===== src/rtl/inst_decode_if.sv =====
// inst_decode_if: decode-stage bundle between fetch, EX hazard info and the decoded output register.
// The master side drives the fetch/EX inputs; the slave side is the decoder.
interface inst_decode_if;
   logic        stall;
   logic        flush;
   logic [31:0] inst;
   logic [63:0] PC_i;
   logic [4:0]  ex_rd;
   logic        ex_mem_read;
   logic        hazard_stall;
   logic        valid;
   logic [63:0] PC_o;
   logic [6:0]  opcode;
   logic [2:0]  funct3;
   logic        funct7_5;
   logic [4:0]  rs1;
   logic [4:0]  rs2;
   logic [4:0]  rd;
   logic [63:0] imm;
   logic        alu_src_imm;
   logic        reg_write;
   logic        mem_read;
   logic        mem_write;
   logic        branch;
   logic        jump;
   logic        illegal;
   modport master (
      output stall, flush, inst, PC_i, ex_rd, ex_mem_read,
      input  hazard_stall, valid, PC_o, opcode, funct3, funct7_5, rs1, rs2, rd, imm,
             alu_src_imm, reg_write, mem_read, mem_write, branch, jump, illegal
   );
   modport slave (
      input  stall, flush, inst, PC_i, ex_rd, ex_mem_read,
      output hazard_stall, valid, PC_o, opcode, funct3, funct7_5, rs1, rs2, rd, imm,
             alu_src_imm, reg_write, mem_read, mem_write, branch, jump, illegal
   );
endinterface


===== src/rtl/inst_decode.sv =====
// inst_decode: RV64 decode stage with load-use hazard detection and a one-cycle registered output bundle.
// Bubbles (flush or hazard) load all-zero, so no control flag can leak out of a bubble.
module inst_decode (
   input  logic          CLK,
   input  logic          reset,
   inst_decode_if.slave  bus
);
   localparam logic [6:0] OP_LOAD   = 7'b0000011;
   localparam logic [6:0] OP_OPIMM  = 7'b0010011;
   localparam logic [6:0] OP_OPIMMW = 7'b0011011;
   localparam logic [6:0] OP_JALR   = 7'b1100111;
   localparam logic [6:0] OP_STORE  = 7'b0100011;
   localparam logic [6:0] OP_BRANCH = 7'b1100011;
   localparam logic [6:0] OP_LUI    = 7'b0110111;
   localparam logic [6:0] OP_AUIPC  = 7'b0010111;
   localparam logic [6:0] OP_JAL    = 7'b1101111;
   localparam logic [6:0] OP_OP     = 7'b0110011;
   localparam logic [6:0] OP_OPW    = 7'b0111011;

   logic [31:0]  w_i;
   logic [6:0]   w_op;
   logic         w_load, w_opimm, w_opimmw, w_jalr, w_store, w_branch;
   logic         w_lui, w_auipc, w_jal, w_alu, w_aluw, w_legal;
   logic [63:0]  w_imm;
   logic         w_rs1_use, w_rs2_use, w_hazard, w_reg_write, w_alu_src_imm;
   logic [161:0] w_next;
   logic [161:0] r_out;

   assign w_i      = bus.inst;
   assign w_op     = w_i[6:0];
   assign w_load   = w_op == OP_LOAD;
   assign w_opimm  = w_op == OP_OPIMM;
   assign w_opimmw = w_op == OP_OPIMMW;
   assign w_jalr   = w_op == OP_JALR;
   assign w_store  = w_op == OP_STORE;
   assign w_branch = w_op == OP_BRANCH;
   assign w_lui    = w_op == OP_LUI;
   assign w_auipc  = w_op == OP_AUIPC;
   assign w_jal    = w_op == OP_JAL;
   assign w_alu    = w_op == OP_OP;
   assign w_aluw   = w_op == OP_OPW;
   // every listed opcode ends in 2'b11, so a match also implies inst[1:0] == 2'b11
   assign w_legal  = w_load | w_opimm | w_opimmw | w_jalr | w_store | w_branch |
                     w_lui | w_auipc | w_jal | w_alu | w_aluw;

   always_comb begin
      w_imm = (w_load | w_opimm | w_opimmw | w_jalr) ? {{52{w_i[31]}}, w_i[31:20]} :
              w_store                                 ? {{52{w_i[31]}}, w_i[31:25], w_i[11:7]} :
              w_branch                                ? {{51{w_i[31]}}, w_i[31], w_i[7], w_i[30:25], w_i[11:8], 1'b0} :
              (w_lui | w_auipc)                       ? {{32{w_i[31]}}, w_i[31:12], 12'b0} :
              w_jal                                   ? {{43{w_i[31]}}, w_i[31], w_i[19:12], w_i[20], w_i[30:21], 1'b0} :
                                                        64'd0;
   end

   assign w_alu_src_imm = w_legal & ~(w_alu | w_aluw | w_branch);
   assign w_reg_write   = (w_load | w_opimm | w_opimmw | w_alu | w_aluw | w_lui | w_auipc | w_jal | w_jalr) &
                          (w_i[11:7] != 5'd0);
   assign w_rs1_use     = w_legal & ~(w_lui | w_auipc | w_jal);
   assign w_rs2_use     = w_alu | w_aluw | w_store | w_branch;
   assign w_hazard      = bus.ex_mem_read & (bus.ex_rd != 5'd0) &
                          ((w_rs1_use & (bus.ex_rd == w_i[19:15])) | (w_rs2_use & (bus.ex_rd == w_i[24:20])));
   assign bus.hazard_stall = w_hazard;

   assign w_next = {1'b1, bus.PC_i, w_op, w_i[14:12], w_i[30], w_i[19:15], w_i[24:20], w_i[11:7], w_imm,
                    w_alu_src_imm, w_reg_write, w_load, w_store, w_branch, w_jal | w_jalr, ~w_legal};

   // flush beats stall; a hazard only inserts a bubble when the stage is free to advance
   always_ff @(posedge CLK or posedge reset) begin
      if (reset)
         r_out <= '0;
      else if (bus.flush || (!bus.stall && w_hazard))
         r_out <= '0;
      else if (!bus.stall)
         r_out <= w_next;
   end

   assign {bus.valid, bus.PC_o, bus.opcode, bus.funct3, bus.funct7_5, bus.rs1, bus.rs2, bus.rd, bus.imm,
           bus.alu_src_imm, bus.reg_write, bus.mem_read, bus.mem_write, bus.branch, bus.jump, bus.illegal} = r_out;
endmodule

===== src/flat_wrapper.sv =====
// flat-port wrapper written by rule: the top's interface ports become plain ports
module inst_decode_flat 
  (CLK, reset, bus_stall, bus_flush, bus_inst, bus_PC_i, bus_ex_rd, bus_ex_mem_read, bus_hazard_stall, bus_valid, bus_PC_o, bus_opcode, bus_funct3, bus_funct7_5, bus_rs1, bus_rs2, bus_rd, bus_imm, bus_alu_src_imm, bus_reg_write, bus_mem_read, bus_mem_write, bus_branch, bus_jump, bus_illegal);
  inst_decode_if bus_i ();
  input  logic CLK;
  input  logic reset;
  input wire logic [$bits(bus_i.stall)-1:0] bus_stall;
  input wire logic [$bits(bus_i.flush)-1:0] bus_flush;
  input wire logic [$bits(bus_i.inst)-1:0] bus_inst;
  input wire logic [$bits(bus_i.PC_i)-1:0] bus_PC_i;
  input wire logic [$bits(bus_i.ex_rd)-1:0] bus_ex_rd;
  input wire logic [$bits(bus_i.ex_mem_read)-1:0] bus_ex_mem_read;
  output wire logic [$bits(bus_i.hazard_stall)-1:0] bus_hazard_stall;
  output wire logic [$bits(bus_i.valid)-1:0] bus_valid;
  output wire logic [$bits(bus_i.PC_o)-1:0] bus_PC_o;
  output wire logic [$bits(bus_i.opcode)-1:0] bus_opcode;
  output wire logic [$bits(bus_i.funct3)-1:0] bus_funct3;
  output wire logic [$bits(bus_i.funct7_5)-1:0] bus_funct7_5;
  output wire logic [$bits(bus_i.rs1)-1:0] bus_rs1;
  output wire logic [$bits(bus_i.rs2)-1:0] bus_rs2;
  output wire logic [$bits(bus_i.rd)-1:0] bus_rd;
  output wire logic [$bits(bus_i.imm)-1:0] bus_imm;
  output wire logic [$bits(bus_i.alu_src_imm)-1:0] bus_alu_src_imm;
  output wire logic [$bits(bus_i.reg_write)-1:0] bus_reg_write;
  output wire logic [$bits(bus_i.mem_read)-1:0] bus_mem_read;
  output wire logic [$bits(bus_i.mem_write)-1:0] bus_mem_write;
  output wire logic [$bits(bus_i.branch)-1:0] bus_branch;
  output wire logic [$bits(bus_i.jump)-1:0] bus_jump;
  output wire logic [$bits(bus_i.illegal)-1:0] bus_illegal;
  assign bus_i.stall = bus_stall;
  assign bus_i.flush = bus_flush;
  assign bus_i.inst = bus_inst;
  assign bus_i.PC_i = bus_PC_i;
  assign bus_i.ex_rd = bus_ex_rd;
  assign bus_i.ex_mem_read = bus_ex_mem_read;
  assign bus_hazard_stall = bus_i.hazard_stall;
  assign bus_valid = bus_i.valid;
  assign bus_PC_o = bus_i.PC_o;
  assign bus_opcode = bus_i.opcode;
  assign bus_funct3 = bus_i.funct3;
  assign bus_funct7_5 = bus_i.funct7_5;
  assign bus_rs1 = bus_i.rs1;
  assign bus_rs2 = bus_i.rs2;
  assign bus_rd = bus_i.rd;
  assign bus_imm = bus_i.imm;
  assign bus_alu_src_imm = bus_i.alu_src_imm;
  assign bus_reg_write = bus_i.reg_write;
  assign bus_mem_read = bus_i.mem_read;
  assign bus_mem_write = bus_i.mem_write;
  assign bus_branch = bus_i.branch;
  assign bus_jump = bus_i.jump;
  assign bus_illegal = bus_i.illegal;
  inst_decode u_core (.CLK(CLK), .reset(reset), .bus(bus_i));
endmodule

===== config.mk =====
export PLATFORM = ihp-sg13g2
export DESIGN_NAME = inst_decode_flat
export DESIGN_NICKNAME = d
export VERILOG_FILES = /design/src/rtl/inst_decode_if.sv /design/src/rtl/inst_decode.sv /design/src/flat_wrapper.sv
export SDC_FILE = /design/constraint.sdc
export NUM_CORES = 1
export LEC_CHECK = 0
export BUFFER_PORTS_ARGS = -buffer_cell sg13g2_buf_2
export CORE_ASPECT_RATIO = 0.9
export CORE_MARGIN = 20
export CORE_UTILIZATION = 45
export DETAILED_ROUTE_END_ITERATION = 7
export PLACE_DENSITY_LB_ADDON = 0.08
export REMOVE_ABC_BUFFERS = 1
export SLEW_MARGIN = 0
export SYNTH_ARGS = -nofsm -noshare
export SYNTH_HDL_FRONTEND = slang
export SYNTH_SLANG_ARGS = --single-unit

===== constraint.sdc =====
create_clock -name CLK -period 3.17 [get_ports CLK]
set_clock_uncertainty 0.05 [all_clocks]
set_input_delay 0.634 -clock CLK [delete_from_list [all_inputs] [get_ports CLK]]
set_output_delay 0.634 -clock CLK [all_outputs]
set_load 0.05 [all_outputs]

==> flow_summary.ini, run 1 <==
[timing]
fin_crit_ns = 2.43
finalWorstSetupSlack_ns = 0.740
period_share_pct = 76.7
max_freq_ghz = 0.412
slew-limit-headroom_pct = 84.2
tightest_slew_ns = 0.397
slew_violations = 0
setup_violations = 0
finalHoldViolations = 0
rsz0062_at_grt = false
drv_fanout = 1

[finish]
final_cell_mix = 271 x buf_2, 138 x o21ai_1, 131 x nand2_1, 130 x dfrbpq_1, 92 x inv_1
layout-drive-gt1-share_pct = 33.1
antennaDiodeCount = 0
area_growth_pct = 31.6
mostFrequentLayoutCell = buf_2
regMostFlops = u_core.r_out
final_nets = 1092
reg_top3 = u_core.r_out: 130 flops
largest_register_ffs = 130

[job]
cap_violations = 0

[worst_setup_path]
start_kind = primary input
critPathTopFamily = buffers and inverters
path_cells = buf_2 -> buf_1 -> inv_1 -> a21oi_1 -> a22oi_1 -> or2_1 -> nand3b_1 -> a21oi_1 -> buf_2
cp_max_fo = 8
worstSetupPathType = primary input to output port
worstSetupEndpointType = output port
arrival_ns = 1.75
path_buf_inv = 4
ff2ff_setup_slack_ns = 2.49
worstPathRequired_ns = 2.49
slowest_stage = buf_2
regToRegStartpoint = u_core.r_out[70]
startpoint = bus_inst[2]
slowest_delay_ns = 0.19

[power]
internal-power_w = 0.00397
swShare_pct = 19.7
pwr-share-clk_pct = 42.4
seq_power_share_pct = 47.9
p_sw_w = 0.000972
p_comb_share_pct = 9.7
p_leak_nw = 679
p_per_area_mw_per_mm2 = 337
irDropWorstVdd_mv = 7.16
total_power_w = 0.00494

[placement]
pre_cts_slack_ns = 0.531
port_buffers = 268
place.gp.congestion = 0.619
hpwlAfterDp_mm = 23.7

[clocking]
path_clk_slew_ns = 0.02
cts_resized = 0
cts.sinks = 130
postCtsSetupRepairBufs = 0
worstSkewPairLatency_ns = 0.36
ctsHoldBuffers = 0
cts_tree = done
h-tree-depth = 5
cts_root_buf = buf_8
clock_path_buffers = 3
cts-buffers-inserted = 49

[floorplanning]
die_h_um = 189
die_w_um = 206
core_mm2 = 0.0238
tapCellCount = 0
start_util_pct = 46.8
rows = 38
io_pins = 269
dieArea_mm2 = 0.0390

[outcome]
outcome = finished with violations
violations = max-fanout violations

[logic_synthesis]
yosysTopAreaCell = dfrbpq_1
ys.warnings.count = 1
syn_inst = 665
yosysTopAreaCellShare_pct = 57.2
syn_avg_cell_area_um2 = 16.8
ys_seq_area_share_pct = 57.2
yosys-top-cells-area = dfrbpq_1 57%, o21ai_1 11%, nand2_1 8.5%
synth_cell_types = 32
synth-seq-cells = 130
synth_ff_type = dfrbpq_1
mappedNetlistArea_mm2 = 0.0111

[global_route]
grt_usage_pct = 9.86
grt_max_degree = 17
grt-ovfl-total = 0
grt_pass1_vias = 5839
antenna_found_initial = 0
grt_pass1_wl_mm = 43.1

[routing]
wire_per_inst_um = 29.6
antenna_left = 0
vias = 5448
wirelength_mm = 29.2
dr.pass1.iters = 4
drc = 0
drtIter0Drc = 295
via_per_inst = 5.53

[min_path]
hold_start = u_core.r_out[91]
worstHoldPathType = register to register
-- metal layers --
| layer | track usage (%) | routed length [µm] | vias up |
|---|---|---|---|
| Metal5 | 0 | 0 | - |
| Metal4 | 0 | 504 | 0 |
| Metal3 | 16.8 | 13900 | 84 |
| Metal2 | 23.3 | 14800 | 2504 |
| Metal1 | - | - | 2860 |
-- path summary, 6_finish.rpt --
kind                                     end  cells past startpoint
setup / recovery            bus_hazard_stall                      9
setup reg to reg            u_core.r_out[70]                      3
hold reg to reg             u_core.r_out[91]                      2
min in group asynchronous  u_core.r_out[158]                      2
hold / removal              u_core.r_out[91]                      2
max in group asynchronous  u_core.r_out[120]                      6
-- per-stage QoR --
| step | cell area, µm² | hold slack, ns | utilization [%] | setup TNS (ns) | cells |
|---|---|---|---|---|---|
| floorplan | 10200 | 0.360 | - | -178.02 | 592 |
| global placement | 13100 | 0.220 | 55.3 | 0 | 935 |
| detailed placement | 13100 | 0.225 | 55.3 | 0 | 935 |
| CTS | 14700 | 0.233 | 61.6 | 0 | 986 |
| global route | 14700 | 0.244 | 61.6 | 0 | 986 |
| finish | 14700 | 0.229 | 61.6 | 0 | 986 |
-- logic make-up (layout without fill, tap and decap cells) --
| kind of cell | count (synthesis) | after routing | share of synthesized area, % |
|---|---|---|---|
| simple gates | 184 | 184 | 13.4 |
| compound gates | 176 | 176 | 14.8 |
| buf+inv | 164 | 485 | 13.2 |
| flops | 130 | 130 | 57.2 |
| xor+xnor | 11 | 11 | 1.43 |
-- power groups by stage --
| stage | logic [W] | registers (W) | clock network (W) |
|---|---|---|---|
| 3_3_place_gp | 0.000474 | 0.00238 | 0 |
| 5_1_grt | 0.000512 | 0.00237 | 0.00220 |
| 3_5_place_dp | 0.000480 | 0.00238 | 0 |
| 4_1_cts | 0.000482 | 0.00237 | 0.00211 |
| 6_report | 0.000477 | 0.00237 | 0.00210 |
| 2_1_floorplan | 0.000120 | 0.00256 | 0 |
-- area by class of cell --
cell class | count | area, µm²
clock inverter | 2 | 10.9
multi-input combinational | 371 | 3300
timing repair buffer | 343 | 2980
fill | 1246 | 9120
inverter | 91 | 501
clock buffer | 49 | 1500
sequential | 130 | 6370
-- worst reg2reg max path, stage by stage, from the launching register on --
cell and delay (ns):
dfrbpq_1 0.22, buf_1 0.16, nand2_1 0.07, o21ai_1 0.05
-- synth_stat cells (8+ instances only) --
master and count:
buf_8 10, a21oi_1 10, dfrbpq_1 130, inv_1 90, nand2_1 131, buf_1 51
o21ai_1 138, xnor2_1 8, nor2_1 11, and2_1 12, a22oi_1 27
Power figures use the tool's default switching activity.
==> run 2: changes to the inputs <==
Clock period 3.17 ns to 2 ns, I/O delays scaled along.
==> run 2 against run 1 <==
The flow still finishes with violations (max-fanout violations). Clock power increased by 59%. Highest routed layer is now Metal5. Combinational power grew 62%. Largest cell class unchanged. Wire length increased by 1.4%. Cell area is 1.2% higher. Hold slack got worse by 0.095 ns. Global-route usage is 0.093 points higher.
==> flow_summary.ini, run 2 (synthesis results as in run 1) <==
[outcome]
outcome = finished with violations
violations = max-fanout violations

[global_route]
antenna_found_initial = 0
grt_pass1_vias = 5962
grt_usage_pct = 9.96
grt_pass1_wl_mm = 43.5
grt-ovfl-total = 0
grt_max_degree = 17

[clocking]
clock_path_buffers = 3
cts.sinks = 130
cts_resized = 0
cts_root_buf = buf_8
path_clk_slew_ns = 0.03
cts_tree = done
h-tree-depth = 5
worstSkewPairLatency_ns = 0.36
ctsHoldBuffers = 0
cts-buffers-inserted = 49
postCtsSetupRepairBufs = 0

[floorplanning]
rows = 38
start_util_pct = 46.8
dieArea_mm2 = 0.0390
core_mm2 = 0.0238
io_pins = 269
tapCellCount = 0
die_h_um = 189
die_w_um = 206

[finish]
largest_register_ffs = 130
final_nets = 1106
n_fill_cell = 1250
antennaDiodeCount = 0
regMostFlops = u_core.r_out
reg_top3 = u_core.r_out: 130 flops
final_cell_mix = 278 x buf_2, 138 x o21ai_1, 131 x nand2_1, 130 x dfrbpq_1, 92 x inv_1
area_growth_pct = 33.1
utilization_pct = 62.4
layout-drive-gt1-share_pct = 33.8
mostFrequentLayoutCell = buf_2

[timing]
setup_violations = 0
drv_fanout = 1
slew-limit-headroom_pct = 84.1
hold_slack_ns = 0.134
fin_crit_ns = 1.81
finalHoldViolations = 0
finalWorstSetupSlack_ns = 0.187
rsz0062_at_grt = false
tightest_slew_ns = 0.399
period_share_pct = 90.7
slew_violations = 0
max_freq_ghz = 0.552

[worst_setup_path]
path_buf_inv = 2
path_common_cell = buf_2
slowest_delay_ns = 0.22
regToRegStartpoint = u_core.r_out[70]
ff2ff_setup_slack_ns = 1.33
cp_max_fo = 3
critPathTopFamily = simple AND/OR/NAND/NOR gates
worstPathRequired_ns = 1.55
worstSetupPathType = primary input to output port
start_kind = primary input
r2r_cells = 3
slowest_stage = nor4_1
arrival_ns = 1.36
regToRegEndpoint = u_core.r_out[70]
path_cells = buf_2 -> xnor2_1 -> nand2_1 -> nor4_1 -> nand3b_1 -> a21oi_1 -> buf_2
worstSetupEndpointType = output port

[placement]
pre_cts_slack_ns = -0.0761
port_buffers = 268
place.gp.congestion = 0.616
hpwlAfterDp_mm = 23.9

[power]
internal-power_w = 0.00630
p_per_area_mw_per_mm2 = 530
swShare_pct = 19.8
p_sw_w = 0.00156
p_leak_nw = 666
seq_power_share_pct = 47.7
p_comb_share_pct = 9.9
pwr-share-clk_pct = 42.4
irDropWorstVdd_mv = 8.16

[min_path]
holdPathStages = 2
worstHoldPathType = primary input to register
hold_start = bus_flush
whs_endpoint = u_core.r_out[5]

[routing]
drc = 0
wirelength_mm = 29.6
antenna_left = 0
drtIter0Drc = 297
wire_per_inst_um = 29.6
dr.pass1.iters = 4
via_per_inst = 5.58
vias = 5577

[job]
cap_violations = 0
run 2: cell types whose count changed in the layout (fill, tap and decap cells not counted), sizes merged:
cell,delta
buf,+14
run 2: metal layers:
| layer | wire, µm | up-vias | global-route usage [%] |
|---|---|---|---|
| Metal5 | 7 | - | 0 |
| Metal4 | 314 | 2 | 0 |
| Metal3 | 14000 | 74 | 16.7 |
| Metal2 | 15300 | 2604 | 23.8 |
| Metal1 | - | 2897 | - |
run 2: layout make-up:
| type | count | area, µm² | share of cell area (%) |
|---|---|---|---|
| Clock buffer | 49 | 1500 | 10.1 |
| Clock inverter | 2 | 10.9 | 0.0734 |
| Inverter | 91 | 501 | 3.38 |
| Multi-Input combinational cell | 371 | 3300 | 22.2 |
| Sequential cell | 130 | 6370 | 42.9 |
| Timing Repair Buffer | 357 | 3150 | 21.2 |
run 2: through the flow:
stage                     TNS [ns]  power (W)  instance area, µm²  std cells
after floorplan            -443.38    0.00424               10200        592
after global placement           0    0.00454               13300        948
final                            0    0.00786               14800       1000
after global routing             0    0.00807               14800       1000
after detailed placement    -0.515    0.00455               13300        949
after CTS                        0    0.00788               14800       1000
run 2: worst max path at each step:
stage                           startpoint  slack [ns]                end  cells after the start
after floorplan           u_core.r_out[70]       -3.48   u_core.r_out[70]                      2
after global placement         bus_inst[0]        0.13  u_core.r_out[138]                     10
after detailed placement       bus_inst[0]       -0.08   u_core.r_out[99]                     11
after CTS                     bus_ex_rd[2]        0.19   bus_hazard_stall                      7
after global routing          bus_ex_rd[1]        0.11   bus_hazard_stall                      7
final                         bus_ex_rd[2]        0.19   bus_hazard_stall                      7
run 2: power by group through the flow:
stage | Clock [W] | Combinational (W) | Sequential [W]
2_1_floorplan | 0 | 0.000190 | 0.00405
3_3_place_gp | 0 | 0.000768 | 0.00377
3_5_place_dp | 0 | 0.000778 | 0.00377
4_1_cts | 0.00335 | 0.000782 | 0.00375
5_1_grt | 0.00348 | 0.000829 | 0.00376
6_report | 0.00333 | 0.000774 | 0.00375
